**config.mk**
```make
export PLATFORM = asap7
export DESIGN_NAME = dcache_mem_responder_flat
export DESIGN_NICKNAME = d
export VERILOG_FILES = /design/src/rtl/dcache_mem_pkg.sv /design/src/rtl/dcache_mem_responder_if.sv /design/src/rtl/dcache_mem_array.sv /design/src/rtl/dcache_mem_responder.sv /design/src/flat_wrapper.sv
export SDC_FILE = /design/constraint.sdc
export NUM_CORES = 2
export LEC_CHECK = 0
export BUFFER_PORTS_ARGS = -buffer_cell BUFx4_ASAP7_75t_R
export CAP_MARGIN = 30
export CORE_MARGIN = 1.2
export CORE_UTILIZATION = 35
export CORNER = WC
export DETAILED_ROUTE_END_ITERATION = 8
export SYNTH_ARGS = -nofsm -noshare
export SYNTH_HDL_FRONTEND = slang
export SYNTH_SLANG_ARGS = --single-unit
```
**constraint.sdc**
```tcl
# times in ps, capacitances in fF
create_clock -name clk_i -period 1230 [get_ports clk_i]
set_input_delay 61.5 -clock clk_i [delete_from_list [all_inputs] [get_ports clk_i]]
set_output_delay 61.5 -clock clk_i [all_outputs]
set_load 1 [all_outputs]
```
**src/rtl/dcache_mem_pkg.sv**
```systemverilog
// dcache_mem_pkg: shared types and helpers for the dcache memory-side responder.
//   mem_state_e  - responder FSM states
//   mem_req_t    - captured request (line address, write flag, line data)
//   line_pattern - deterministic contents of a line that has never been written
package dcache_mem_pkg;

   localparam int unsigned XLEN      = 32;
   localparam int unsigned BLK_SIZE  = 128;
   localparam int unsigned BOFFSET   = 4;
   localparam int unsigned MEM_IDX_W = 4;
   localparam int unsigned LINES     = 1 << MEM_IDX_W;
   localparam int unsigned WORDS     = BLK_SIZE / 32;

   typedef enum logic [1:0] {
      IDLE,
      WAIT,
      RESP
   } mem_state_e;

   typedef struct packed {
      logic [XLEN-1:0]     addr;
      logic                we;
      logic [BLK_SIZE-1:0] wdata;
   } mem_req_t;

   // Word k of an unwritten line is the byte address of that word, so a fill from
   // untouched memory is self-describing.
   function automatic logic [BLK_SIZE-1:0] line_pattern(input logic [XLEN-1:0] addr);
      logic [XLEN-1:0]     base;
      logic [BLK_SIZE-1:0] line;
      base = {addr[XLEN-1:BOFFSET], {BOFFSET{1'b0}}};
      line = '0;
      for (int unsigned k = 0; k < WORDS; k++) begin
         line[k*32 +: 32] = base + XLEN'(4 * k);
      end
      return line;
   endfunction

endpackage

```
**src/rtl/dcache_mem_responder_if.sv**
```systemverilog
// dcache_mem_responder_if: refill/writeback port between the dcache (master) and
// the memory responder (slave).
//   req_*   - one-line request: valid/ready handshake, line address, write flag, data
//   resp_*  - response: valid, ready (backpressure builds only), write echo, line data
//   *_cnt_o - completed fill / writeback statistics
interface dcache_mem_responder_if;
   import dcache_mem_pkg::*;

   logic                req_valid_i;
   logic                req_ready_o;
   logic [XLEN-1:0]     req_addr_i;
   logic                req_we_i;
   logic [BLK_SIZE-1:0] req_wdata_i;
   logic                resp_valid_o;
   logic                resp_ready_i;
   logic                resp_we_o;
   logic [BLK_SIZE-1:0] resp_rdata_o;
   logic [31:0]         rd_cnt_o;
   logic [31:0]         wr_cnt_o;

   modport master (
      output req_valid_i, req_addr_i, req_we_i, req_wdata_i, resp_ready_i,
      input  req_ready_o, resp_valid_o, resp_we_o, resp_rdata_o, rd_cnt_o, wr_cnt_o
   );

   modport slave (
      input  req_valid_i, req_addr_i, req_we_i, req_wdata_i, resp_ready_i,
      output req_ready_o, resp_valid_o, resp_we_o, resp_rdata_o, rd_cnt_o, wr_cnt_o
   );

endinterface

```
**src/rtl/dcache_mem_array.sv**
```systemverilog
// dcache_mem_array: 16-line backing store with per-line written flags.
//   clk_i, rst_ni - clock, asynchronous active-low reset (clears written flags only)
//   wr_en/wr_idx/wr_data - line write port
//   rd_addr/rd_data      - combinational line read; unwritten lines return line_pattern
module dcache_mem_array
   import dcache_mem_pkg::*;
(
   input  logic                 clk_i,
   input  logic                 rst_ni,
   input  logic                 wr_en,
   input  logic [MEM_IDX_W-1:0] wr_idx,
   input  logic [BLK_SIZE-1:0]  wr_data,
   input  logic [XLEN-1:0]      rd_addr,
   output logic [BLK_SIZE-1:0]  rd_data
);

   logic [BLK_SIZE-1:0]  mem_q [LINES];
   logic [LINES-1:0]     written_q;
   logic [MEM_IDX_W-1:0] rd_idx;

   assign rd_idx = rd_addr[BOFFSET+MEM_IDX_W-1:BOFFSET];

   // Data is deliberately unreset; the written flags decide whether it is visible.
   always_ff @(posedge clk_i) begin
      if (wr_en) begin
         mem_q[wr_idx] <= wr_data;
      end
   end

   always_ff @(posedge clk_i or negedge rst_ni) begin
      if (!rst_ni) begin
         written_q <= '0;
      end else if (wr_en) begin
         written_q[wr_idx] <= 1'b1;
      end
   end

   always_comb begin
      rd_data = written_q[rd_idx] ? mem_q[rd_idx] : line_pattern(rd_addr);
   end

endmodule

```
**src/rtl/dcache_mem_responder.sv**
```systemverilog
// dcache_mem_responder: memory-side model answering dcache line fills and dirty-line
// writebacks with a fixed latency, one request outstanding at a time.
//   clk_i  - clock
//   rst_ni - asynchronous active-low reset; aborts any transaction in flight
//   bus    - dcache_mem_responder_if.slave (request, response, fill/writeback counters)
// Build option: define DCACHE_MEM_BACKPRESSURE_EN to hold the response until
// resp_ready_i; otherwise the response is a single-cycle pulse and resp_ready_i is ignored.
module dcache_mem_responder
   import dcache_mem_pkg::*;
#(
   parameter int unsigned LATENCY = 3
) (
   input logic                   clk_i,
   input logic                   rst_ni,
   dcache_mem_responder_if.slave bus
);

   localparam int unsigned CntW = 8;

   mem_state_e          state_q, state_d;
   logic [CntW-1:0]     cnt_q, cnt_d;
   mem_req_t            req_q, in_req, cur_req;
   logic [BLK_SIZE-1:0] rdata_q, rd_data;
   logic [31:0]         rd_cnt_q, wr_cnt_q;
   logic                accept, load_resp, complete;

   assign in_req = '{addr: bus.req_addr_i, we: bus.req_we_i, wdata: bus.req_wdata_i};
   assign accept = (state_q == IDLE) && bus.req_valid_i;
   // With LATENCY=1 the response is loaded on the acceptance edge, before req_q holds it.
   assign cur_req = (state_q == IDLE) ? in_req : req_q;

`ifdef DCACHE_MEM_BACKPRESSURE_EN
   assign complete = (state_q == RESP) && bus.resp_ready_i;
`else
   logic unused_resp_ready;
   assign unused_resp_ready = bus.resp_ready_i;
   assign complete = (state_q == RESP);
`endif

   always_ff @(posedge clk_i or negedge rst_ni) begin
      if (!rst_ni) begin
         state_q <= IDLE;
      end else begin
         state_q <= state_d;
      end
   end

   always_comb begin
      state_d   = state_q;
      load_resp = 1'b0;
      unique case (state_q)
         IDLE: begin
            if (accept) begin
               if (LATENCY == 1) begin
                  state_d   = RESP;
                  load_resp = 1'b1;
               end else begin
                  state_d = WAIT;
               end
            end
         end
         WAIT: begin
            if (cnt_q <= CntW'(1)) begin
               state_d   = RESP;
               load_resp = 1'b1;
            end
         end
         RESP: begin
            if (complete) begin
               state_d = IDLE;
            end
         end
         default: state_d = IDLE;
      endcase
   end

   always_comb begin
      cnt_d = cnt_q;
      if (accept) begin
         cnt_d = CntW'(LATENCY - 1);
      end else if ((state_q == WAIT) && (cnt_q != '0)) begin
         cnt_d = cnt_q - CntW'(1);
      end
   end

   always_ff @(posedge clk_i or negedge rst_ni) begin
      if (!rst_ni) begin
         cnt_q    <= '0;
         req_q    <= '0;
         rdata_q  <= '0;
         rd_cnt_q <= '0;
         wr_cnt_q <= '0;
      end else begin
         cnt_q <= cnt_d;
         if (accept) begin
            req_q <= in_req;
         end
         if (load_resp) begin
            rdata_q <= cur_req.we ? cur_req.wdata : rd_data;
         end
         if (complete) begin
            if (req_q.we) begin
               wr_cnt_q <= wr_cnt_q + 32'd1;
            end else begin
               rd_cnt_q <= rd_cnt_q + 32'd1;
            end
         end
      end
   end

   dcache_mem_array u_array (
      .clk_i   (clk_i),
      .rst_ni  (rst_ni),
      .wr_en   (accept && bus.req_we_i),
      .wr_idx  (bus.req_addr_i[BOFFSET+MEM_IDX_W-1:BOFFSET]),
      .wr_data (bus.req_wdata_i),
      .rd_addr (cur_req.addr),
      .rd_data (rd_data)
   );

   always_comb begin
      bus.req_ready_o  = (state_q == IDLE);
      bus.resp_valid_o = (state_q == RESP);
      bus.resp_we_o    = (state_q == RESP) && req_q.we;
      bus.resp_rdata_o = rdata_q;
      bus.rd_cnt_o     = rd_cnt_q;
      bus.wr_cnt_o     = wr_cnt_q;
   end

   // The countdown is 8 bits wide and needs at least one cycle of latency.
   latency_range_a: assert property (@(posedge clk_i) (LATENCY >= 1 && LATENCY <= 255))
      else $error("dcache_mem_responder: LATENCY=%0d outside 1..255", LATENCY);

endmodule

```
**src/flat_wrapper.sv**
```systemverilog
// flat-port wrapper written by rule: the top's interface ports become plain ports
module dcache_mem_responder_flat import dcache_mem_pkg::*;
#(
   parameter int unsigned LATENCY = 3
)
  (clk_i, rst_ni, bus_req_valid_i, bus_req_addr_i, bus_req_we_i, bus_req_wdata_i, bus_resp_ready_i, bus_req_ready_o, bus_resp_valid_o, bus_resp_we_o, bus_resp_rdata_o, bus_rd_cnt_o, bus_wr_cnt_o);
  dcache_mem_responder_if bus_i ();
  input logic clk_i;
  input logic rst_ni;
  input wire logic [$bits(bus_i.req_valid_i)-1:0] bus_req_valid_i;
  input wire logic [$bits(bus_i.req_addr_i)-1:0] bus_req_addr_i;
  input wire logic [$bits(bus_i.req_we_i)-1:0] bus_req_we_i;
  input wire logic [$bits(bus_i.req_wdata_i)-1:0] bus_req_wdata_i;
  input wire logic [$bits(bus_i.resp_ready_i)-1:0] bus_resp_ready_i;
  output wire logic [$bits(bus_i.req_ready_o)-1:0] bus_req_ready_o;
  output wire logic [$bits(bus_i.resp_valid_o)-1:0] bus_resp_valid_o;
  output wire logic [$bits(bus_i.resp_we_o)-1:0] bus_resp_we_o;
  output wire logic [$bits(bus_i.resp_rdata_o)-1:0] bus_resp_rdata_o;
  output wire logic [$bits(bus_i.rd_cnt_o)-1:0] bus_rd_cnt_o;
  output wire logic [$bits(bus_i.wr_cnt_o)-1:0] bus_wr_cnt_o;
  assign bus_i.req_valid_i = bus_req_valid_i;
  assign bus_i.req_addr_i = bus_req_addr_i;
  assign bus_i.req_we_i = bus_req_we_i;
  assign bus_i.req_wdata_i = bus_req_wdata_i;
  assign bus_i.resp_ready_i = bus_resp_ready_i;
  assign bus_req_ready_o = bus_i.req_ready_o;
  assign bus_resp_valid_o = bus_i.resp_valid_o;
  assign bus_resp_we_o = bus_i.resp_we_o;
  assign bus_resp_rdata_o = bus_i.resp_rdata_o;
  assign bus_rd_cnt_o = bus_i.rd_cnt_o;
  assign bus_wr_cnt_o = bus_i.wr_cnt_o;
  dcache_mem_responder #(.LATENCY(LATENCY)) u_core (.clk_i(clk_i), .rst_ni(rst_ni), .bus(bus_i));
endmodule
```
# After elaboration in Yosys (flattened, before gate mapping)
# Memories as Yosys holds them, arrays and structs flattened.
# Cells that the tools add are included.
[op_classes]
add_sub_neg = 6
order_cmp = 4
n_eq_ne = 4
muxes = 16
bitwise_logic = 2
n_reduce_logical = 11
[op_table]
columns = ["operator", "n"]
rows = [
  ["128-bit two-way mux", 2],
  ["161-bit two-way mux", 1],
  ["32-bit by 1-bit adder with 32-bit output, second input constant", 2],
  ["32-bit by 4-bit adder with 32-bit output, second input constant", 2],
  ["32-bit by 3-bit adder with 32-bit output, second input constant", 1],
  ["8-bit two-way mux", 2],
  ["16-bit bitwise OR", 1],
  ["4-bit by 5-bit less-than comparator with 1-bit output, second input constant", 2],
  ["8-bit by 1-bit less-or-equal comparator with 1-bit output, second input constant", 1],
  ["8-bit nonzero test", 1],
  ["8-bit by 1-bit subtractor with 8-bit output, second input constant", 1],
  ["1-bit two-way mux", 6],
  ["2-bit AND reduction", 3],
  ["1-bit logical AND", 5],
  ["1-bit binary-select mux with 4-bit select", 1],
  ["1-bit demux with 4-bit select", 1],
  ["4-bit by 1-bit greater-or-equal comparator with 1-bit output, second input constant", 1],
  ["2-bit two-way mux", 2],
  ["2-bit by 1-bit != test with 1-bit output, second input constant", 2],
  ["2-bit one-hot mux with 2 select lines", 1],
  ["2-bit by 1-bit == test with 1-bit output, second input constant", 1],
  ["2-bit == test, second input constant", 1],
  ["2-bit logical NOT", 1],
  ["2-bit nonzero test", 1],
  ["1-bit inverter", 1],
]
[word_totals]
ff_bits = 379
ram_bits = 2048
in_bits = 165
out_inout_bits = 195
word_cells = 53
mem_count = 1
[mem_list]
columns = ["name", "words", "width", "read_ports", "rd_clocked_by_memory_dff", "write_ports", "line_no", "rtl"]
rows = [
  ["u_core.u_array.mem_q", 16, 128, 1, 0, 1, "dcache_mem_array.sv:17", "logic [BLK_SIZE-1:0] mem_q [LINES];"],
]

# Longest topological paths before layout
[logic_depth]
word_depth = 6
mapped_depth = 13
mapped_depth_nobuf = 8

# By module
# A second synthesis with hierarchy kept.
[hier_totals]
hier_cells = 12184
hier_area_um2 = 1605.900
[modules_own_cells]
columns = ["module", "n_inst", "cells_each", "area_per_inst_um2"]
rows = [
  ["dcache_mem_array", 1, 10232, 1329.856],
  ["dcache_mem_responder", 1, 1952, 276.043],
]

# Least setup slack after synthesis
# No wires, ideal clock.
[synth_timing]
kind = "register -> register"
start = "register u_core.state_q[1]"
end = "register u_core.rdata_q[51], in the netlist u_core.bus.resp_rdata_o[51]"
setup_ps = 35.0
arrival_time_ps = 643.0
t_required_ps = 1195.0
slack_ps = 552.1
stages_incl_launch_ff = 12
cell_sequence = "DFFASRHQNx1 -> BUFx3 -> AND3x1 -> OR4x1 -> BUFx2 -> OA33x2 -> NAND3x1 -> NAND3x1 -> BUFx3 -> BUFx2 -> AOI211x1 -> OA31x2"
[synth_via]
elab_chain_len = 6
[synth_rtl]
columns = ["element", "line_no", "rtl"]
rows = [
  ["start, declared", "dcache_mem_responder.sv:20", "mem_state_e state_q, state_d;"],
  ["start signal, assigned", "dcache_mem_responder.sv:44", "state_q <= state_d;"],
  ["parallel branches: the longest is 6 deep, another holds 32-bit by 3-bit adder with 32-bit output", "-", ""],
  ["end signal, assigned", "dcache_mem_responder.sv:99", "rdata_q <= cur_req.we ? cur_req.wdata : rd_data;"],
  ["end, declared", "dcache_mem_responder.sv:23", "logic [BLK_SIZE-1:0] rdata_q, rd_data;"],
]
# Several ways; the timed one is not identified. The select of a mux whose other input is x is not followed.
# A chain may end at the register's enable or synchronous reset.

# Worst setup path in the final report
[layout_timing]
start = "register u_core.state_q[0]"
end = "register u_core.rdata_q[112], in the netlist u_core.bus.resp_rdata_o[112]"
[layout_via]
elab_chain_len = 6
[layout_rtl]
columns = ["element"]
rows = [
  ["parallel branches: the longest is 6 deep, another holds 32-bit by 4-bit adder with 32-bit output"],
]
# Several ways; the timed one is not identified. The select of a mux whose other input is x is not followed.

==> results.md <==
* Antenna Nets Post-Route at 0
* Switching fraction of total power at about 34%
* Gate count after technology mapping at 12100
* Power per Cell Area at 5930 nW/µm²
* Number of port buffers at 354
* Clock slew seen by the registers of the worst setup and hold paths at 25 ps
* Fraction of layout instances using a drive strength above 1 at 20.9%
* Synthesized area at 1630 µm²
* Transition at the pin with the smallest max-transition slack at about 320 ps
* Sinks on the clock net at about 2400
* Via count at 119000
* Avg Synthesized Cell Area at 0.134 µm²
* Leak at 19700 nW
* Depth of the CTS H-tree at 4
* Total of flip-flops plus latches after synthesis at about 2400
* Worst slack at placement at 150 ps
* Post-synth top area share at 36.6%
* Die Y at roughly 70 µm
* Main area contributors after synthesis: DFFHQNx1 37%, AO21x1 16%, NOR2x1 12%
* Share of synthesized area occupied by flip-flops and latches at 45.4%
* Global placement routability congestion at 0.570
* WL per Instance at 3.73 µm
* Clock root cell: BUFx16f
* Kind of start point of the critical path: flip-flop
* Die width at ~71 µm
* Area after DPL at 1630 µm²
* Switching pwr at 3.47 mW
* Boundary pin count at 360
* Warnings, synthesis at 1
* First DRT Iteration DRCs at ~3300
* Post-route DRC violation count at 0
* Hold WC Path Type: input pin to flip-flop
* Drt total wl at 49.4 mm
* Total number of placement rows at 252
* Max Buffers Root-to-Sink at 4
* GR Util All Layers at 11.3%
* Clk Latency, worst-skew pair at 179 ps
* Hold-fix buffer count after cts at 442
* Relative slew slack at 1.13%
* Post-CTS setup buffer count at 0
* Number of search-and-repair iterations in the first detailed-routing pass at 5
* Pin count of the biggest net entering global routing at 99
* Initial standard-cell utilization of the core at 35.1%
* Detail-routed via count per cell at 8.96
* Minimum clock period after layout at 1119 ps
* Data required time of the critical path at 1357 ps
* Count of placed standard cells in the final layout, fillers left out at 13200
* Max Clock Skew at about 27 ps
* Final design instance area without fill at 1750 µm²
* Status: completed
* Library cells used by synthesis at 42
* Endpoint arrival time on the critical path at between 1000 and 1500 ps
* Type of destination of the critical path: flip-flop
* Post-route setup TNS at 0 ps
* Setup repair after global routing missed its margin: no
* Nets at ~13000
* Area growth, synth to finish at 7.12%
* Crit path setup slack, layout at roughly 110 ps
* First-pass GRT wire length at 68.1 mm
* Final setup viols at 0
* Most area-hungry cell type in the Yosys netlist: DFFHQNx1
* Clock tree from TritonCTS: done
* Maximum fanout along the worst path at 20
* Diodes inserted at 0
* Inst Count DP at around 13000
* Hold violation total from the final report at 0
* Overall die area at roughly 5000 µm²
* Residual overflow from global routing at 0
* Flip-flop cell with the highest count after synthesis: DFFHQNx1
* Internal power summed over all cells at approximately 6.9 mW
* Category of the most critical setup path: flip-flop to flip-flop
* Number of buffers created by CTS at 146
* Final number of max-transition violations at 0
* Combinational Power Share at 44.9%
* Overall power consumption at between 10 and 15 mW
* Ratio of final minimum period to clock period at around nine tenths
* Clock power frac at 17.1%
* Max Cap Violations at 0
* Maximum operating frequency at 894 MHz
* Fraction of registers with async set/reset at roughly 15%
* Worst VDD drop at 0.00472 V
* Detailed placer's ending HPWL at 28.6 mm
* Vias in the first global route at 99600
* Seq pwr share at 38.0%
* Area of the core at 4640 µm²
==> Yosys cell counts (all sizes together) (7+ instances only) <==
library cell	number
AND2	143
AND3	808
AND4	18
AO21	2998
AO22	9
AO221	278
AO32	11
AOI21	46
AOI211	34
AOI22	82
BUF	1355
DFFASRHQN	375
DFFHQN	2048
INV	227
NAND2	107
NAND3	7
NOR2	2295
OA21	438
OA211	355
OA22	148
OA222	9
OA31	26
OA33	81
OAI21	26
OAI22	7
OR2	17
OR3	72
OR4	43
OR5	16
XNOR2	58
==> registers in the layout, summed over array words and instances, names as in the netlist <==
signal and cells:
u_core.u_array.mem_q 2048, u_core.bus.wr_cnt_o 32, u_core.cnt_q 8, u_core.u_array.written_q 16, u_core.bus.rd_cnt_o 32, u_core.req_q 157, u_core.bus.resp_rdata_o 128, u_core.state_q 2
==> logic make-up (layout without fill, tap and decap cells) <==
kind of cell    count (synthesis)  after routing  share of synthesized area [%]
compound gates               4557           4557                           28.3
simple gates                 3528           3528                           19.1
flops                        2423           2423                           45.4
buf+inv                      1582           1549                           6.70
xor+xnor                       58             58                          0.573
other cells                     1            375                        0.00268
==> per-stage QoR <==
step	hold WS (ps)	util [%]
after CTS	0.0476	37.6
after global routing	14.4	37.6
after floorplan	33.3	-
after detailed placement	81.6	35.2
final	27.2	37.6
after global placement	82.5	35.2
==> area by class of cell <==
| class | count | area (µm²) |
|---|---|---|
| fillers | 21700 | 2890 |
| clock inverters | 26 | 3.73 |
| inverters | 227 | 9.99 |
| multi-input cells | 8143 | 781 |
| repair buffers | 1057 | 96.3 |
| clock buffers | 239 | 76.2 |
| tie cells | 375 | 16.4 |
| well taps | 758 | 22.1 |
| flip-flops and latches | 2423 | 739 |
==> power by group through the flow <==
stage	logic, mW	registers [mW]	clock network (mW)
floorplan	3.82	3.90	0
global placement	4.52	3.99	0
detailed placement	4.53	3.98	0
CTS	4.59	3.93	1.77
global route	4.81	3.98	1.83
finish	4.64	3.93	1.77
==> worst paths after layout <==
path | startpoint | to | slack, ps | cells past startpoint
max in group asynchronous | rst_ni | u_core.bus.wr_cnt_o[11]$_DFFE_PN0P_ | 858 | 8
min in group asynchronous | rst_ni | u_core.cnt_q[2]$_DFFE_PN0P_ | 27 | 5
worst min-delay path | bus_req_addr_i[23] | u_core.req_q[152]$_DFFE_PN0P_ | 27 | 5
worst max-delay path | u_core.state_q[0]$_DFFE_PN0P_ | u_core.bus.resp_rdata_o[112]$_DFFE_PN0P_ | 111 | 10
worst min register to register | u_core.bus.resp_rdata_o[121]$_DFFE_PN0P_ | u_core.bus.resp_rdata_o[121]$_DFFE_PN0P_ | 84 | 1
worst max register to register | u_core.state_q[0]$_DFFE_PN0P_ | u_core.bus.resp_rdata_o[112]$_DFFE_PN0P_ | 111 | 10
==> metal layers <==
layer / wire (µm) / share of wire (%) / track usage, %
M2: 18900 / 38 / 27.1
M3: 23000 / 47 / 22.5
M4: 6130 / 12 / 3.63
M5: 1300 / 2.6 / 1.89
M6: 2 / 0.0040 / 0
M7: 0 / 0 / 0
==> worst max-delay path, stage by stage, from the launching register on <==
cell and delay (ps):
DFFASRHQNx1 190, BUFx3 119, NAND2x1 34, INVx1 109, AO221x2 177, OA33x2 78, NAND3x1 35, NAND2x1 55
BUFx3 92, AOI21x1 123, AOI22x1 45
==> layout by cell type (no fill, tap or decap), types with 9 or more instances in the layout <==
cell and n:
OR2x2 17, BUFx3 60, INVx3 14, NOR2x1 2295
OA211x2 355, DFFHQNx1 2048, OR4x1 43, AND2x2 143
AND4x1 18, AOI211x1 34, AOI22x1 82, OA21x2 438
OA33x2 81, BUFx6f 54, BUFx24 139, BUFx10 18
TIEHIx1 375, OA22x2 148, AND3x1 807, NAND2x1 105
XNOR2x2 56, OR3x1 72, AO32x1 11, BUFx5 90
BUFx4 357, OR5x1 16, OAI21x1 26, BUFx2 532
OA222x2 9, DFFASRHQNx1 375, AO21x1 2996, OA31x2 26
BUFx16f 17, INVx1 223, AOI21x1 46, AO221x1 276
BUFx4f 24
Note: power is estimated with default switching activity, not from simulation.
